The PDK used here is IHP SG13G2 with a modified .lib file: the timing, capacitance and power values were changed, while the .lef, .gds and wire RC files are unchanged. All results below are for the modified .lib, and differ from what the original PDK gives.

<file path="src/rtl/dump_controller.sv">
// Output dump sequencer: takes permuted rate blocks from the previous stage
// and streams them word by word through the output buffer to the consumer.
module dump_controller (
  input  logic clk,
  input  logic rst,
  input  logic start,
  input  logic rate_valid,
  input  logic last_block_in,
  input  logic output_buffer_empty,
  input  logic output_buffer_last_word,
  input  logic dst_ready,
  output logic rate_ack,
  output logic data_out_valid,
  output logic data_out_last,
  output logic output_buffer_we,
  output logic output_buffer_shift_en,
  output logic output_counter_load,
  output logic output_counter_rst,
  output logic last_output_block,
  output logic valid_bytes_reset,
  output logic valid_bytes_enable,
  output logic busy,
  output logic done
);

  typedef enum logic [1:0] {
    IDLE       = 2'd0,
    WAIT_BLOCK = 2'd1,
    DUMP       = 2'd2,
    DONE       = 2'd3
  } state_e;

  state_e state_q, state_d;
  logic   last_flag_q, last_flag_d;

  always_comb begin
    state_d                = state_q;
    last_flag_d            = last_flag_q;
    rate_ack               = 1'b0;
    data_out_valid         = 1'b0;
    data_out_last          = 1'b0;
    output_buffer_we       = 1'b0;
    output_buffer_shift_en = 1'b0;
    output_counter_load    = 1'b0;
    output_counter_rst     = rst;
    last_output_block      = 1'b0;
    valid_bytes_reset      = rst;
    valid_bytes_enable     = 1'b0;
    busy                   = 1'b0;
    done                   = 1'b0;

    // Reset masks every control so a half-finished dump cannot leak out.
    if (!rst) begin
      busy = (state_q != IDLE);
      case (state_q)
        IDLE: begin
          output_counter_rst = 1'b1;
          if (start) begin
            valid_bytes_enable = 1'b1;
            state_d            = WAIT_BLOCK;
          end
        end
        WAIT_BLOCK: begin
          if (rate_valid) begin
            output_buffer_we    = 1'b1;
            output_counter_load = 1'b1;
            rate_ack            = 1'b1;
            last_output_block   = last_block_in;
            last_flag_d         = last_block_in;
            state_d             = DUMP;
          end
        end
        DUMP: begin
          data_out_valid         = ~output_buffer_empty;
          output_buffer_shift_en = ~output_buffer_empty & dst_ready;
          data_out_last          = ~output_buffer_empty & output_buffer_last_word & last_flag_q;
          // An empty buffer here means a zero-word block: leave without output.
          if (output_buffer_empty || (output_buffer_shift_en && output_buffer_last_word))
            state_d = last_flag_q ? DONE : WAIT_BLOCK;
        end
        DONE: begin
          done               = 1'b1;
          valid_bytes_reset  = 1'b1;
          output_counter_rst = 1'b1;
          state_d            = IDLE;
        end
        default: state_d = IDLE;
      endcase
    end
  end

  always_ff @(posedge clk) begin
    if (rst) begin
      state_q     <= IDLE;
      last_flag_q <= 1'b0;
    end else begin
      state_q     <= state_d;
      last_flag_q <= last_flag_d;
    end
  end

endmodule

</file>
<file path="config.mk">
export PLATFORM = ihp-sg13g2
export DESIGN_NAME = dump_controller
export DESIGN_NICKNAME = d
export VERILOG_FILES = /design/src/rtl/dump_controller.sv
export SDC_FILE = /design/constraint.sdc
export NUM_CORES = 1
export LEC_CHECK = 0
export ABC_CLOCK_PERIOD_IN_PS = 1600
export BUFFER_PORTS_ARGS = -buffer_cell sg13g2_buf_2
export CAP_MARGIN = 20
export CORE_AREA = 24 24 87 90
export CTS_CLUSTER_SIZE = 7
export DETAILED_ROUTE_END_ITERATION = 8
export DIE_AREA = 0 0 111 114
export HOLD_SLACK_MARGIN = 0.05
export LIB_FILES = /design/modified/sg13g2_stdcell_typ_1p20V_25C.lib
export PLACE_DENSITY_LB_ADDON = 0.1
export SLEW_MARGIN = 20
export SYNTH_ARGS = -nofsm -noshare
export SYNTH_HDL_FRONTEND = slang
export SYNTH_SLANG_ARGS = --single-unit
</file>
<file path="constraint.sdc">
create_clock -name clk -period 1.6 [get_ports clk]
set_input_delay 0.32 -clock clk [delete_from_list [all_inputs] [get_ports clk]]
set_output_delay 0.32 -clock clk [all_outputs]
set_load 0.02 [all_outputs]
</file>
<file path="ihp-sg13g2_excerpts/config.mk">
# Excerpt of ihp-sg13g2/config.mk
# A value set with ?= is a default, which the design's own settings replace.
export DONT_USE_CELLS += \
sg13g2_lgcp_1 \
sg13g2_sighold \
sg13g2_slgcp_1 \
sg13g2_dfrbp_2
export IO_PLACER_V ?= Metal2
export IO_PLACER_H ?= Metal3
export CORE_MARGIN ?= 17.5
export PLACE_DENSITY ?= 0.65
export MIN_ROUTING_LAYER    ?= Metal2
export MAX_ROUTING_LAYER    ?= Metal5
</file>
<file path="ihp-sg13g2_excerpts/tech.lef">
# Excerpt of ihp-sg13g2/lef/sg13g2_tech.lef
LAYER Metal2
  TYPE ROUTING ;
  DIRECTION VERTICAL ;
  PITCH 0.48 ;
  WIDTH 0.20 ;
END Metal2
LAYER Metal3
  TYPE ROUTING ;
  DIRECTION HORIZONTAL ;
  PITCH 0.42 ;
  WIDTH 0.20 ;
END Metal3
LAYER Metal4
  TYPE ROUTING ;
  DIRECTION VERTICAL ;
  PITCH 0.48 ;
  WIDTH 0.20 ;
END Metal4
LAYER Metal5
  TYPE ROUTING ;
  DIRECTION HORIZONTAL ;
  PITCH 0.42 ;
  WIDTH 0.20 ;
END Metal5
# Excerpt of ihp-sg13g2/lef/sg13g2_stdcell.lef
SITE CoreSite
  CLASS CORE ;
  SIZE 0.48 BY 3.78 ;
END CoreSite
</file>
<file path="ihp-sg13g2_excerpts/setRC.tcl">
# Excerpt of ihp-sg13g2/setRC.tcl
# kohm/um and pF/um, for estimates until the routed wires are extracted.
set_layer_rc -layer Metal2 -resistance 2.53519E-03 -capacitance 1.69121E-04
set_layer_rc -layer Metal3 -resistance 1.54329E-03 -capacitance 1.82832E-04
set_layer_rc -layer Metal4 -resistance 6.31424E-04 -capacitance 1.66454E-04
set_layer_rc -layer Metal5 -resistance 6.84051E-04 -capacitance 8.57431E-05
set_wire_rc -signal -resistance 2.07259E-03 -capacitance 1.73072E-04
set_wire_rc -clock -resistance 2.48603E-03 -capacitance 1.44812E-04
</file>
<file path="ihp-sg13g2_excerpts/modified/cells.lib">
/* modified .lib (not the original values) */
/* Excerpt of the modified library that the flow read. It holds, for a selection of cell families,
   the type with the most instances after synthesis (run 1). Some cells of the worst setup path
   after layout (run 1) are included. Delay tables are given for some arcs of that path, cut to the
   rows and columns near its slews and loads. Further tables are examples, with their first few
   index points only. Everything else is left out. */
/* /design/modified/sg13g2_stdcell_typ_1p20V_25C.lib (modified) */
library (sg13g2_stdcell_typ_1p20V_25C) {
  delay_model : table_lookup;
  capacitive_load_unit (1,pf);
  leakage_power_unit : "1pW";
  time_unit : "1ns";
  voltage_unit : "1V";
  input_threshold_pct_fall : 50;
  input_threshold_pct_rise : 50;
  nom_voltage : 1.2;
  output_threshold_pct_fall : 50;
  output_threshold_pct_rise : 50;
  slew_lower_threshold_pct_fall : 20;
  slew_lower_threshold_pct_rise : 20;
  slew_upper_threshold_pct_fall : 80;
  slew_upper_threshold_pct_rise : 80;
  power_lut_template (POWER_7x7ds1) {
    variable_1 : input_transition_time;
    variable_2 : total_output_net_capacitance;
  }
  lu_table_template (TIMING_DELAY_7x7ds1) {
    variable_1 : input_net_transition;
    variable_2 : total_output_net_capacitance;
  }
  power_lut_template (passive_POWER_7x1ds1) {
    variable_1 : input_transition_time;
  }
  cell (sg13g2_a21oi_1) {
    area : 9.072;
    cell_leakage_power : 135.083;
    pin (Y) {
      direction : "output";
      function : "!((A1*A2)+B1)";
      max_capacitance : 0.3;
      timing () {
        related_pin : "A1";
        timing_sense : negative_unate;
        timing_type : combinational;
        cell_rise (TIMING_DELAY_7x7ds1) {
          index_1 ("0.0186, 0.0966");
          index_2 ("0.001, 0.0234, 0.039");
          values ( \
            "0.0389355, 0.148323, 0.223051", \
            "0.0602977, 0.175264, 0.250344" \
          );
        }
      }
    }
    pin (A1) {
      direction : "input";
      capacitance : 0.0022303;
    }
    pin (A2) {
      direction : "input";
      capacitance : 0.00225662;
    }
    pin (B1) {
      direction : "input";
      capacitance : 0.00212993;
    }
  }
  cell (sg13g2_and2_1) {
    area : 9.072;
    cell_leakage_power : 149.995;
    pin (X) {
      direction : "output";
      function : "(A*B)";
      max_capacitance : 0.3;
      timing () {
        related_pin : "B";
        timing_sense : positive_unate;
        timing_type : combinational;
        cell_rise (TIMING_DELAY_7x7ds1) {
          index_1 ("0.0186, 0.0966, 0.174");
          index_2 ("0.001, 0.0234");
          values ( \
            "0.0630693, 0.124339", \
            "0.090586, 0.152558", \
            "0.109345, 0.172384" \
          );
        }
      }
    }
    pin (A) {
      direction : "input";
      capacitance : 0.00185607;
    }
    pin (B) {
      direction : "input";
      capacitance : 0.00185137;
    }
  }
  cell (sg13g2_buf_1) {
    area : 7.2576;
    cell_leakage_power : 119.142;
    pin (X) {
      direction : "output";
      function : "A";
      max_capacitance : 0.3;
      internal_power () {
        related_pin : "A";
        rise_power (POWER_7x7ds1) {
          index_1 ("0.0186, 0.0966");
          index_2 ("0.001, 0.0234, 0.039");
          values ( \
            "0.00560013, 0.00600193, 0.00599161", \
            "0.00533419, 0.00566353, 0.00573879" \
          );
        }
      }
    }
    pin (A) {
      direction : "input";
      capacitance : 0.00156174;
    }
  }
  cell (sg13g2_buf_2) {
    area : 9.072;
    pin (X) {
      direction : "output";
      function : "A";
      max_capacitance : 0.6;
      timing () {
        related_pin : "A";
        timing_sense : positive_unate;
        timing_type : combinational;
        cell_rise (TIMING_DELAY_7x7ds1) {
          index_1 ("0.0186, 0.0966, 0.174");
          index_2 ("0.001, 0.0468, 0.078");
          values ( \
            "0.0504615, 0.113582, 0.15297", \
            "0.0841576, 0.148251, 0.187596", \
            "0.10596, 0.171386, 0.210792" \
          );
        }
      }
    }
    pin (A) {
      direction : "input";
      capacitance : 0.00180729;
    }
  }
  cell (sg13g2_dfrbpq_1) {
    area : 48.9888;
    cell_leakage_power : 520.726;
    pin (Q) {
      direction : "output";
      function : "IQ";
      max_capacitance : 0.3;
      timing () {
        related_pin : "CLK";
        timing_sense : non_unate;
        timing_type : rising_edge;
        cell_rise (TIMING_DELAY_7x7ds1) {
          index_1 ("0.0186, 0.0966");
          index_2 ("0.0234, 0.039");
          values ( \
            "0.243712, 0.291359", \
            "0.285672, 0.333447" \
          );
        }
      }
    }
    pin (CLK) {
      direction : "input";
      capacitance : 0.00246502;
      internal_power () {
        rise_power (passive_POWER_7x1ds1) {
          index_1 ("0.0186, 0.0966");
          values ( \
            "0.0079537, 0.00767556" \
          );
        }
      }
    }
    pin (D) {
      direction : "input";
      capacitance : 0.00126346;
    }
    pin (RESET_B) {
      direction : "input";
      capacitance : 0.00452713;
    }
    ff (IQ,IQN) {
      clear : "RESET_B'";
      clocked_on : "CLK";
      next_state : "D";
    }
  }
  cell (sg13g2_inv_1) {
    area : 5.4432;
    cell_leakage_power : 42.8422;
    pin (Y) {
      direction : "output";
      function : "!(A)";
      max_capacitance : 0.3;
      timing () {
        related_pin : "A";
        timing_sense : negative_unate;
        timing_type : combinational;
        cell_rise (TIMING_DELAY_7x7ds1) {
          index_1 ("0.0186, 0.0966, 0.174");
          index_2 ("0.001, 0.0234");
          values ( \
            "0.0185082, 0.0764072", \
            "0.0358501, 0.114641", \
            "0.0445134, 0.144927" \
          );
        }
      }
    }
    pin (A) {
      direction : "input";
      capacitance : 0.00263805;
    }
  }
  cell (sg13g2_mux2_2) {
    area : 19.9584;
    cell_leakage_power : 383.522;
    pin (X) {
      direction : "output";
      function : "(!S*A0)+(S*A1)";
      max_capacitance : 0.6;
      timing () {
        related_pin : "A0";
        timing_sense : positive_unate;
        timing_type : combinational;
        cell_rise (TIMING_DELAY_7x7ds1) {
          index_1 ("0.0186, 0.0966");
          index_2 ("0.001, 0.0468");
          values ( \
            "0.0783099, 0.145953", \
            "0.111089, 0.179122" \
          );
        }
      }
    }
    pin (A0) {
      direction : "input";
      capacitance : 0.0021345;
    }
    pin (A1) {
      direction : "input";
      capacitance : 0.00221396;
    }
    pin (S) {
      direction : "input";
      capacitance : 0.00388248;
    }
  }
  cell (sg13g2_nand2b_1) {
    area : 9.072;
    cell_leakage_power : 165.917;
    pin (Y) {
      direction : "output";
      function : "!(!A_N*B)";
      max_capacitance : 0.3;
    }
    pin (A_N) {
      direction : "input";
      capacitance : 0.00224218;
    }
    pin (B) {
      direction : "input";
      capacitance : 0.00302537;
    }
  }
  cell (sg13g2_nand3b_1) {
    area : 12.7008;
    pin (Y) {
      direction : "output";
      function : "!(!A_N*B*C)";
      max_capacitance : 0.3;
      timing () {
        related_pin : "B";
        timing_sense : negative_unate;
        timing_type : combinational;
        cell_fall (TIMING_DELAY_7x7ds1) {
          index_1 ("0.0966, 0.174");
          index_2 ("0.001, 0.0234");
          values ( \
            "0.0794073, 0.22142", \
            "0.0960556, 0.251899" \
          );
        }
      }
    }
    pin (A_N) {
      direction : "input";
      capacitance : 0.00222256;
    }
    pin (B) {
      direction : "input";
      capacitance : 0.00297309;
    }
    pin (C) {
      direction : "input";
      capacitance : 0.00298984;
    }
  }
  cell (sg13g2_nor2_1) {
    area : 7.2576;
    cell_leakage_power : 105.313;
    pin (Y) {
      direction : "output";
      function : "!(A+B)";
      max_capacitance : 0.3;
      timing () {
        related_pin : "B";
        timing_sense : negative_unate;
        timing_type : combinational;
        cell_rise (TIMING_DELAY_7x7ds1) {
          index_1 ("0.0966, 0.174");
          index_2 ("0.001, 0.0234, 0.039");
          values ( \
            "0.0618174, 0.215379, 0.310984", \
            "0.0749147, 0.250636, 0.347605" \
          );
        }
      }
      internal_power () {
        related_pin : "B";
        rise_power (POWER_7x7ds1) {
          index_1 ("0.0186, 0.0966");
          index_2 ("0.001, 0.0234");
          values ( \
            "0.0025335, 0.00300736", \
            "0.00243888, 0.00272008" \
          );
        }
      }
    }
    pin (A) {
      direction : "input";
      capacitance : 0.0022501;
    }
    pin (B) {
      direction : "input";
      capacitance : 0.0021601;
    }
  }
  cell (sg13g2_o21ai_1) {
    area : 9.072;
    cell_leakage_power : 160.833;
    pin (Y) {
      direction : "output";
      function : "!((A1+A2)*B1)";
      max_capacitance : 0.3;
      timing () {
        related_pin : "A1";
        timing_sense : negative_unate;
        timing_type : combinational;
        cell_rise (TIMING_DELAY_7x7ds1) {
          index_1 ("0.0186, 0.0966, 0.174");
          index_2 ("0.001, 0.0234, 0.039");
          values ( \
            "0.0755309, 0.252699, 0.374012", \
            "0.107744, 0.289316, 0.410949", \
            "0.128689, 0.320654, 0.442733" \
          );
        }
      }
    }
    pin (A1) {
      direction : "input";
      capacitance : 0.00249495;
    }
    pin (A2) {
      direction : "input";
      capacitance : 0.00247204;
    }
    pin (B1) {
      direction : "input";
      capacitance : 0.00237513;
    }
  }
  cell (sg13g2_or3_1) {
    area : 12.7008;
    cell_leakage_power : 154.842;
    pin (X) {
      direction : "output";
      function : "(A+B+C)";
      max_capacitance : 0.3;
      timing () {
        related_pin : "A";
        timing_sense : positive_unate;
        timing_type : combinational;
        cell_rise (TIMING_DELAY_7x7ds1) {
          index_1 ("0.0186, 0.0966");
          index_2 ("0.001, 0.0234");
          values ( \
            "0.0994169, 0.203583", \
            "0.162381, 0.267155" \
          );
        }
      }
    }
    pin (A) {
      direction : "input";
      capacitance : 0.00189379;
    }
    pin (B) {
      direction : "input";
      capacitance : 0.00184517;
    }
    pin (C) {
      direction : "input";
      capacitance : 0.00175425;
    }
  }
  cell (sg13g2_tiehi) {
    area : 7.2576;
    cell_leakage_power : 36.5816;
    pin (L_HI) {
      direction : "output";
      function : "1";
    }
  }
}
</file>
Results with the modified .lib:
The excerpt's cells in the synthesized netlist (run 1)
{"cell": "nor2_1", "count": 4, "total_area_um2": 29.0}
{"cell": "dfrbpq_1", "count": 3, "total_area_um2": 147.0}
{"cell": "buf_1", "count": 3, "total_area_um2": 21.8}
{"cell": "a21oi_1", "count": 2, "total_area_um2": 18.1}
{"cell": "and2_1", "count": 2, "total_area_um2": 18.1}
{"cell": "nand2b_1", "count": 2, "total_area_um2": 18.1}
{"cell": "o21ai_1", "count": 2, "total_area_um2": 18.1}
{"cell": "mux2_2", "count": 1, "total_area_um2": 20.0}
{"cell": "nand3b_1", "count": 1, "total_area_um2": 12.7}
{"cell": "or3_1", "count": 1, "total_area_um2": 12.7}
{"cell": "tiehi", "count": 1, "total_area_um2": 7.3}
{"cell": "inv_1", "count": 1, "total_area_um2": 5.4}
{"cell": "other types (11)", "count": 12, "total_area_um2": 188.7}
{"cell": "total", "count": 35, "total_area_um2": 517.1}

Cell delays on the worst setup path of the routed design (run 1)
Loads are pin plus wire capacitance. Wire resistance can move a delay away from a plain table lookup.
{"block": "layout_launch", "path_type": "reg-to-output", "launch_clk_at_ns": 0.1143}
{"cell": "dfrbpq_1", "pins": "CLK to Q", "edges": "rise to rise", "wire_delay_in_ns": 0.0000, "in_slew_ns": 0.0226, "fanout": 8, "load_cap_pF": 0.0311, "arc_delay_ns": 0.2690}
{"cell": "nand3b_1", "pins": "B to Y", "edges": "rise to fall", "wire_delay_in_ns": 0.0005, "in_slew_ns": 0.1446, "fanout": 3, "load_cap_pF": 0.0129, "arc_delay_ns": 0.1694}
{"cell": "nor2_1", "pins": "B to Y", "edges": "fall to rise", "wire_delay_in_ns": 0.0002, "in_slew_ns": 0.1354, "fanout": 4, "load_cap_pF": 0.0092, "arc_delay_ns": 0.1287}
{"cell": "and2_1", "pins": "B to X", "edges": "rise to rise", "wire_delay_in_ns": 0.0000, "in_slew_ns": 0.1138, "fanout": 1, "load_cap_pF": 0.0022, "arc_delay_ns": 0.0981}
{"cell": "buf_2", "pins": "A to X", "edges": "rise to rise", "wire_delay_in_ns": 0.0000, "in_slew_ns": 0.0226, "fanout": 1, "load_cap_pF": 0.0252, "arc_delay_ns": 0.0853}
{"block": "layout_path_end", "arrival_ns": 0.8661, "required_ns": 1.2800, "slack_ns": 0.4139}

Results with the modified .lib:
==> run summary, run 1 <==
Status: complete, no violations
Vias: 259
Worst r2r dst: state_q[0]$_SDFFE_PP0P_
Worst setup EP type: primary output
DR pass1 iterations: 2
Fin crit share: 74.1%
Core area: 3800 um2
Max clock buf depth: 2
Io pins: 20
Clock root cell: buf_2
Max_cap viols: 0
Relative max-transition margin: 94.1%
Initial Util: 13.6%
Fill cell count: 296
Die width: 111 um
Setup Skew: 2.33 ps
Gpl congestion: 0.479
Setup TNS: 0 ps
Post-CTS Resized: 0
Share of cells above drive strength 1: 46.4%
Leak: 128 nW
Global-route wire length before repair: 2.07 mm
Top cell type by total area after synthesis: dfrbpq_1
Synth Register Bits: 3
Port Buffers: 19
Worst R2R Start: state_q[0]$_SDFFE_PP0P_
Latest clock arrival within the worst-skew pair: 120 ps
R2R depth: 3
Number of diodes: 0
CTS tree: built
Req. time, crit path: 1280 ps
Hold crit path type: flip-flop to flip-flop
Congestion Overflow GR: 0
Htree depth: 1
Nets: 65
RSZ-0062 raised after global routing: false
Max Clk Rate: 843 MHz
Initial antenna violation count: 0
Hold Buf Count CTS: 0
Tmin final: 1190 ps
Min-delay src: last_flag_q$_SDFFE_PP0P_
Netlist cell types: 23
Metal2 Wirelength: 835 um
Post-route cell area: 662 um2
Mapped Area: 517 um2
Most used DFF post-synth: dfrbpq_1
Post-Synthesis Cells: 35
DRC: 0
Pin count of the biggest net entering global routing: 9
DR vias/cell: 4.63
Largest cells by area after synthesis: dfrbpq_1 (28%), buf_16 (8.8%), nor2_1 (5.6%), buf_8 (4.6%), buf_1 (4.2%)
Number of synthesis warnings: 1
Synth top area share: 28.4%
CP Class: flip-flop to primary output
Metal4 WL: 0 um
Global-route usage over all layers: 1.66%
Worst Path Arrival: 870 ps
DIE AREA: 12700 um2
Routed length on Metal3: 578 um
CTS buffer count: 3
Hold Path Depth: 2
Hold endpoint: state_q[1]$_SDFFE_PP0P_
Final hold violations: 0
Sequential fraction of the synthesis area: 28.4%
Num rows: 16
First-iteration detailed-routing DRC count: 8
Floorplan die height: 114 um
VDD IR-drop max: 0.814 mV
Post-DRT Antenna Nets: 0
Dpl cell area: 621 um2
Synth top cells by count: nor2_1 (4), buf_1 (3), dfrbpq_1 (3)
# Taps: 0
Vias in the first global route: 301
CTS clock-pin slew for the worst setup and hold paths: 30 ps
WL final: 1.41 mm
CTS Sinks: 3
Startpoint type of the worst setup path: flip-flop
Wirelength per Cell: 25.2 um
Setup Viol. Count Final: 0
Layout area overhead: 28.1%
Post-Syn Area per Cell: 14.8 um2
Cell with the most instances after synthesis: nor2_1
Slew Viols, Final: 0
R2R Setup Slk: 760 ps
Worst slew pin tran: 148 ps
Pwr dens: 301 nW/um2
# Post-CTS Setup Buffers: 0
Max-fanout violation count: 0
Max FO, Critical Path: 8
logic make-up after synthesis:
logic type	after synthesis	synth area share [%]
AO/OA/AOI/OAI	5	9.47
flip-flops	3	28.4
other	1	1.40
multiplexers	2	7.37
AND/OR/NAND/NOR	18	34.7
buffers and inverters	6	18.6
worst max-delay path, cell delays in order, from the launching register on:
cell and delay (ps):
dfrbpq_1 270, nand3b_1 170, nor2_1 130, and2_1 100, buf_2 90
registers in the layout, indices dropped and copies added (netlist names):
name	flops
state_q	2
last_flag_q	1
cells in the final DEF, fill, tap and decap left out, types with 2 or more instances in the layout:
master and count:
and2_1 2, nor2b_1 2, buf_2 22, tiehi 3
o21ai_1 2, nand2b_1 2, dfrbpq_1 3, nor2_1 4
a21oi_1 2
power by group:
| part | switching, mW | internal, mW |
|---|---|---|
| logic | 0.0184 | 0.0212 |
| clock network | 0.0210 | 0.0576 |
| registers | 0.00405 | 0.0771 |
final cells by class:
type / instances / area (um2) / share of cell area (%)
sequential: 3 / 147 / 22.2
timing repair buffer: 20 / 180 / 27.1
inverter: 1 / 5.44 / 0.822
clock buffer: 4 / 41.7 / 6.30
multi-input combinational: 25 / 267 / 40.3
tie: 3 / 21.8 / 3.29
worst max path at each step:
stage | to | startpoint
floorplan | last_output_block | rate_valid
global placement | data_out_last | rst
detailed placement | data_out_last | rst
CTS | last_output_block | state_q[0]$_SDFFE_PP0P_
global route | last_output_block | state_q[0]$_SDFFE_PP0P_
finish | last_output_block | state_q[0]$_SDFFE_PP0P_
routing by layer:
layer	vias to the layer above	share of wire, %	GRT usage [%]
Metal3	0	41	2.84
Metal2	107	59	3.93
Metal1	152	-	-
Metal5	-	0	0
Metal4	0	0	0
per-stage QoR:
step / util (%) / power [mW] / setup WS, ps / cells / hold slack (ps)
3_3_place_gp: 16.3 / 0.123 / 436 / 52 / 389
6_report: 17.4 / 0.200 / 414 / 56 / 378
4_1_cts: 17.4 / 0.204 / 379 / 56 / 389
5_1_grt: 17.4 / 0.215 / 252 / 56 / 426
2_1_floorplan: - / 0.116 / 467 / 37 / 349
3_5_place_dp: 16.3 / 0.122 / 444 / 52 / 379
No activity file was read; power rests on OpenSTA's default activity.
==> inputs of run 2 (changes only) <==
--- a/config.mk
+++ b/config.mk
@@ -5,7 +5,7 @@
 export SDC_FILE = /design/constraint.sdc
 export NUM_CORES = 1
 export LEC_CHECK = 0
-export ABC_CLOCK_PERIOD_IN_PS = 1600
+export ABC_CLOCK_PERIOD_IN_PS = 1100
 export BUFFER_PORTS_ARGS = -buffer_cell sg13g2_buf_2
 export CAP_MARGIN = 20
 export CORE_AREA = 24 24 87 90
==> constraint.sdc (replaced) <==
create_clock -name clk -period 1.1 [get_ports clk]
set_input_delay 0.22 -clock clk [delete_from_list [all_inputs] [get_ports clk]]
set_output_delay 0.22 -clock clk [all_outputs]
set_load 0.02 [all_outputs]
Results with the modified .lib:
==> run summary, run 2 (synthesized netlist as in run 1, its figures left out) <==
Status: complete, no violations
Internal power: 0.229 mW
Metal3 Track Usage GR: 2.59%
CP max stage delay: 230 ps
Share of cells above drive strength 1: 50.9%
Num rows: 16
Vias: 265
Initial Util: 13.6%
Max-fanout violation count: 0
CP Cell Sequence: nand2b_2 > nor3_2 > and3_1 > buf_2
Worst Path Buf+Inv: 1
CTS tree: built
Grt Metal2 use: 4.13%
First-iteration detailed-routing DRC count: 4
Clock power share: 38.9%
Fin cells: 57
Worst slew pin tran: 142 ps
Seq pwr share: 41.0%
Global-route wire length before repair: 2.04 mm
Logic pwr share: 20.1%
Startpoint type of the worst setup path: flip-flop
Post-DRT Antenna Nets: 0
Io pins: 20
Fin crit share: 90.7%
Slew Viols, Final: 0
Congestion Overflow GR: 0
Worst Path Arrival: 780 ps
Port Buffers: 19
Die width: 111 um
Leak: 128 nW
Setup TNS: 0 ps
Max clock buf depth: 2
Wirelength per Cell: 24.3 um
Clock root cell: buf_2
Layout area overhead: 30.9%
Pwr dens: 430 nW/um2
Floorplan die height: 114 um
Most flop-heavy register: state_q
Nets: 66
Global-route usage over all layers: 1.63%
DIE AREA: 12700 um2
CP Class: flip-flop to primary output
Dpl hpwl: 1.23 mm
Sw frac: 21.3%
Commonest cells after routing, fill and taps aside: buf_2 (22), nor2_1 (3), tiehi (3)
CTS clock-pin slew for the worst setup and hold paths: 20 ps
Worst setup EP type: primary output
Htree depth: 1
Slowest CP cell: dfrbpq_2
Top Usage Layer GRT: Metal2
Worst slack, placed: 136 ps
Setup Skew: 0.690 ps
Post-route cell area: 677 um2
Req. time, crit path: 880 ps
Max_cap viols: 0
Most common cell after layout, fill and taps aside: buf_2
VDD IR-drop max: 0.383 mV
Number of diodes: 0
Max FO, Critical Path: 8
Dpl cells: 52
Dpl cell area: 621 um2
Largest registers: state_q (2), last_flag_q (1)
WL final: 1.39 mm
CTS Sinks: 3
Smallest setup slack after layout: 103 ps
Latest clock arrival within the worst-skew pair: 110 ps
Core area: 3800 um2
Relative max-transition margin: 94.3%
DR pass1 iterations: 2
Gpl congestion: 0.482
Initial antenna violation count: 0
Final hold violations: 0
Net switching power: 0.0621 mW
DRC: 0
Max FFs per register: 2
Fill cell count: 293
R2R Setup Slk: 320 ps
Hold crit path type: primary input to flip-flop
Vias in the first global route: 293
# Taps: 0
Tmin final: 997 ps
Max Clk Rate: 1000 MHz
CTS buffer count: 3
Setup Viol. Count Final: 0
Grt Metal4 use: 0%
DR vias/cell: 4.65
Pin count of the biggest net entering global routing: 9
Hold slack: 252 ps
Worst path top cell family by delay: simple AND/OR/NAND/NOR gates
[run 2: power by group through the flow]
stage | logic (mW) | registers, mW | clock network (mW)
after floorplan | 0.0536 | 0.115 | 0
after global placement | 0.0595 | 0.119 | 0
after detailed placement | 0.0589 | 0.119 | 0
after CTS | 0.0589 | 0.119 | 0.116
after global routing | 0.0663 | 0.121 | 0.124
final | 0.0585 | 0.119 | 0.113
[run 2: worst reg2reg max path, stage delays in order, from the launching register on]
cell	delay [ps]
dfrbpq_2	230
nand2b_2	130
or3_1	230
o21ai_1	50
[run 2: routing by layer]
layer / wire length [um] / share of wire (%)
Metal2: 827 / 60
Metal5: 0 / 0
Metal3: 560 / 40
Metal4: 0 / 0
[run 2: final timing paths]
check                       endpoint  cells past startpoint                     start
min          state_q[1]$_SDFFE_PP0P_                      2                       rst
max                    data_out_last                      4   state_q[0]$_SDFFE_PP0P_
min reg2reg  state_q[1]$_SDFFE_PP0P_                      2  last_flag_q$_SDFFE_PP0P_
max reg2reg  state_q[0]$_SDFFE_PP0P_                      3   state_q[0]$_SDFFE_PP0P_
[run 2: area by class of cell]
type                            count  area, um2  share of cell area [%]
Multi-Input combinational cell     25        270                    39.9
Clock buffer                        4       41.7                    6.17
Tie cell                            3       21.8                    3.22
Timing Repair Buffer               21        187                    27.6
Inverter                            1       5.44                   0.804
Sequential cell                     3        151                    22.3
[run 2: what timing repair did]
item,in CTS,in global routing
setup buffers,0,1
gates resized for setup,1,2
hold buffers,0,0
pin swaps,1,0
endpoints found under the setup margin,1,4
gates cloned,0,0
[run 2: stage by stage]
| step | total power [mW] | util, % |
|---|---|---|
| floorplan | 0.169 | - |
| global placement | 0.179 | 16.3 |
| detailed placement | 0.178 | 16.3 |
| CTS | 0.294 | 17.5 |
| global route | 0.311 | 17.8 |
| finish | 0.291 | 17.8 |
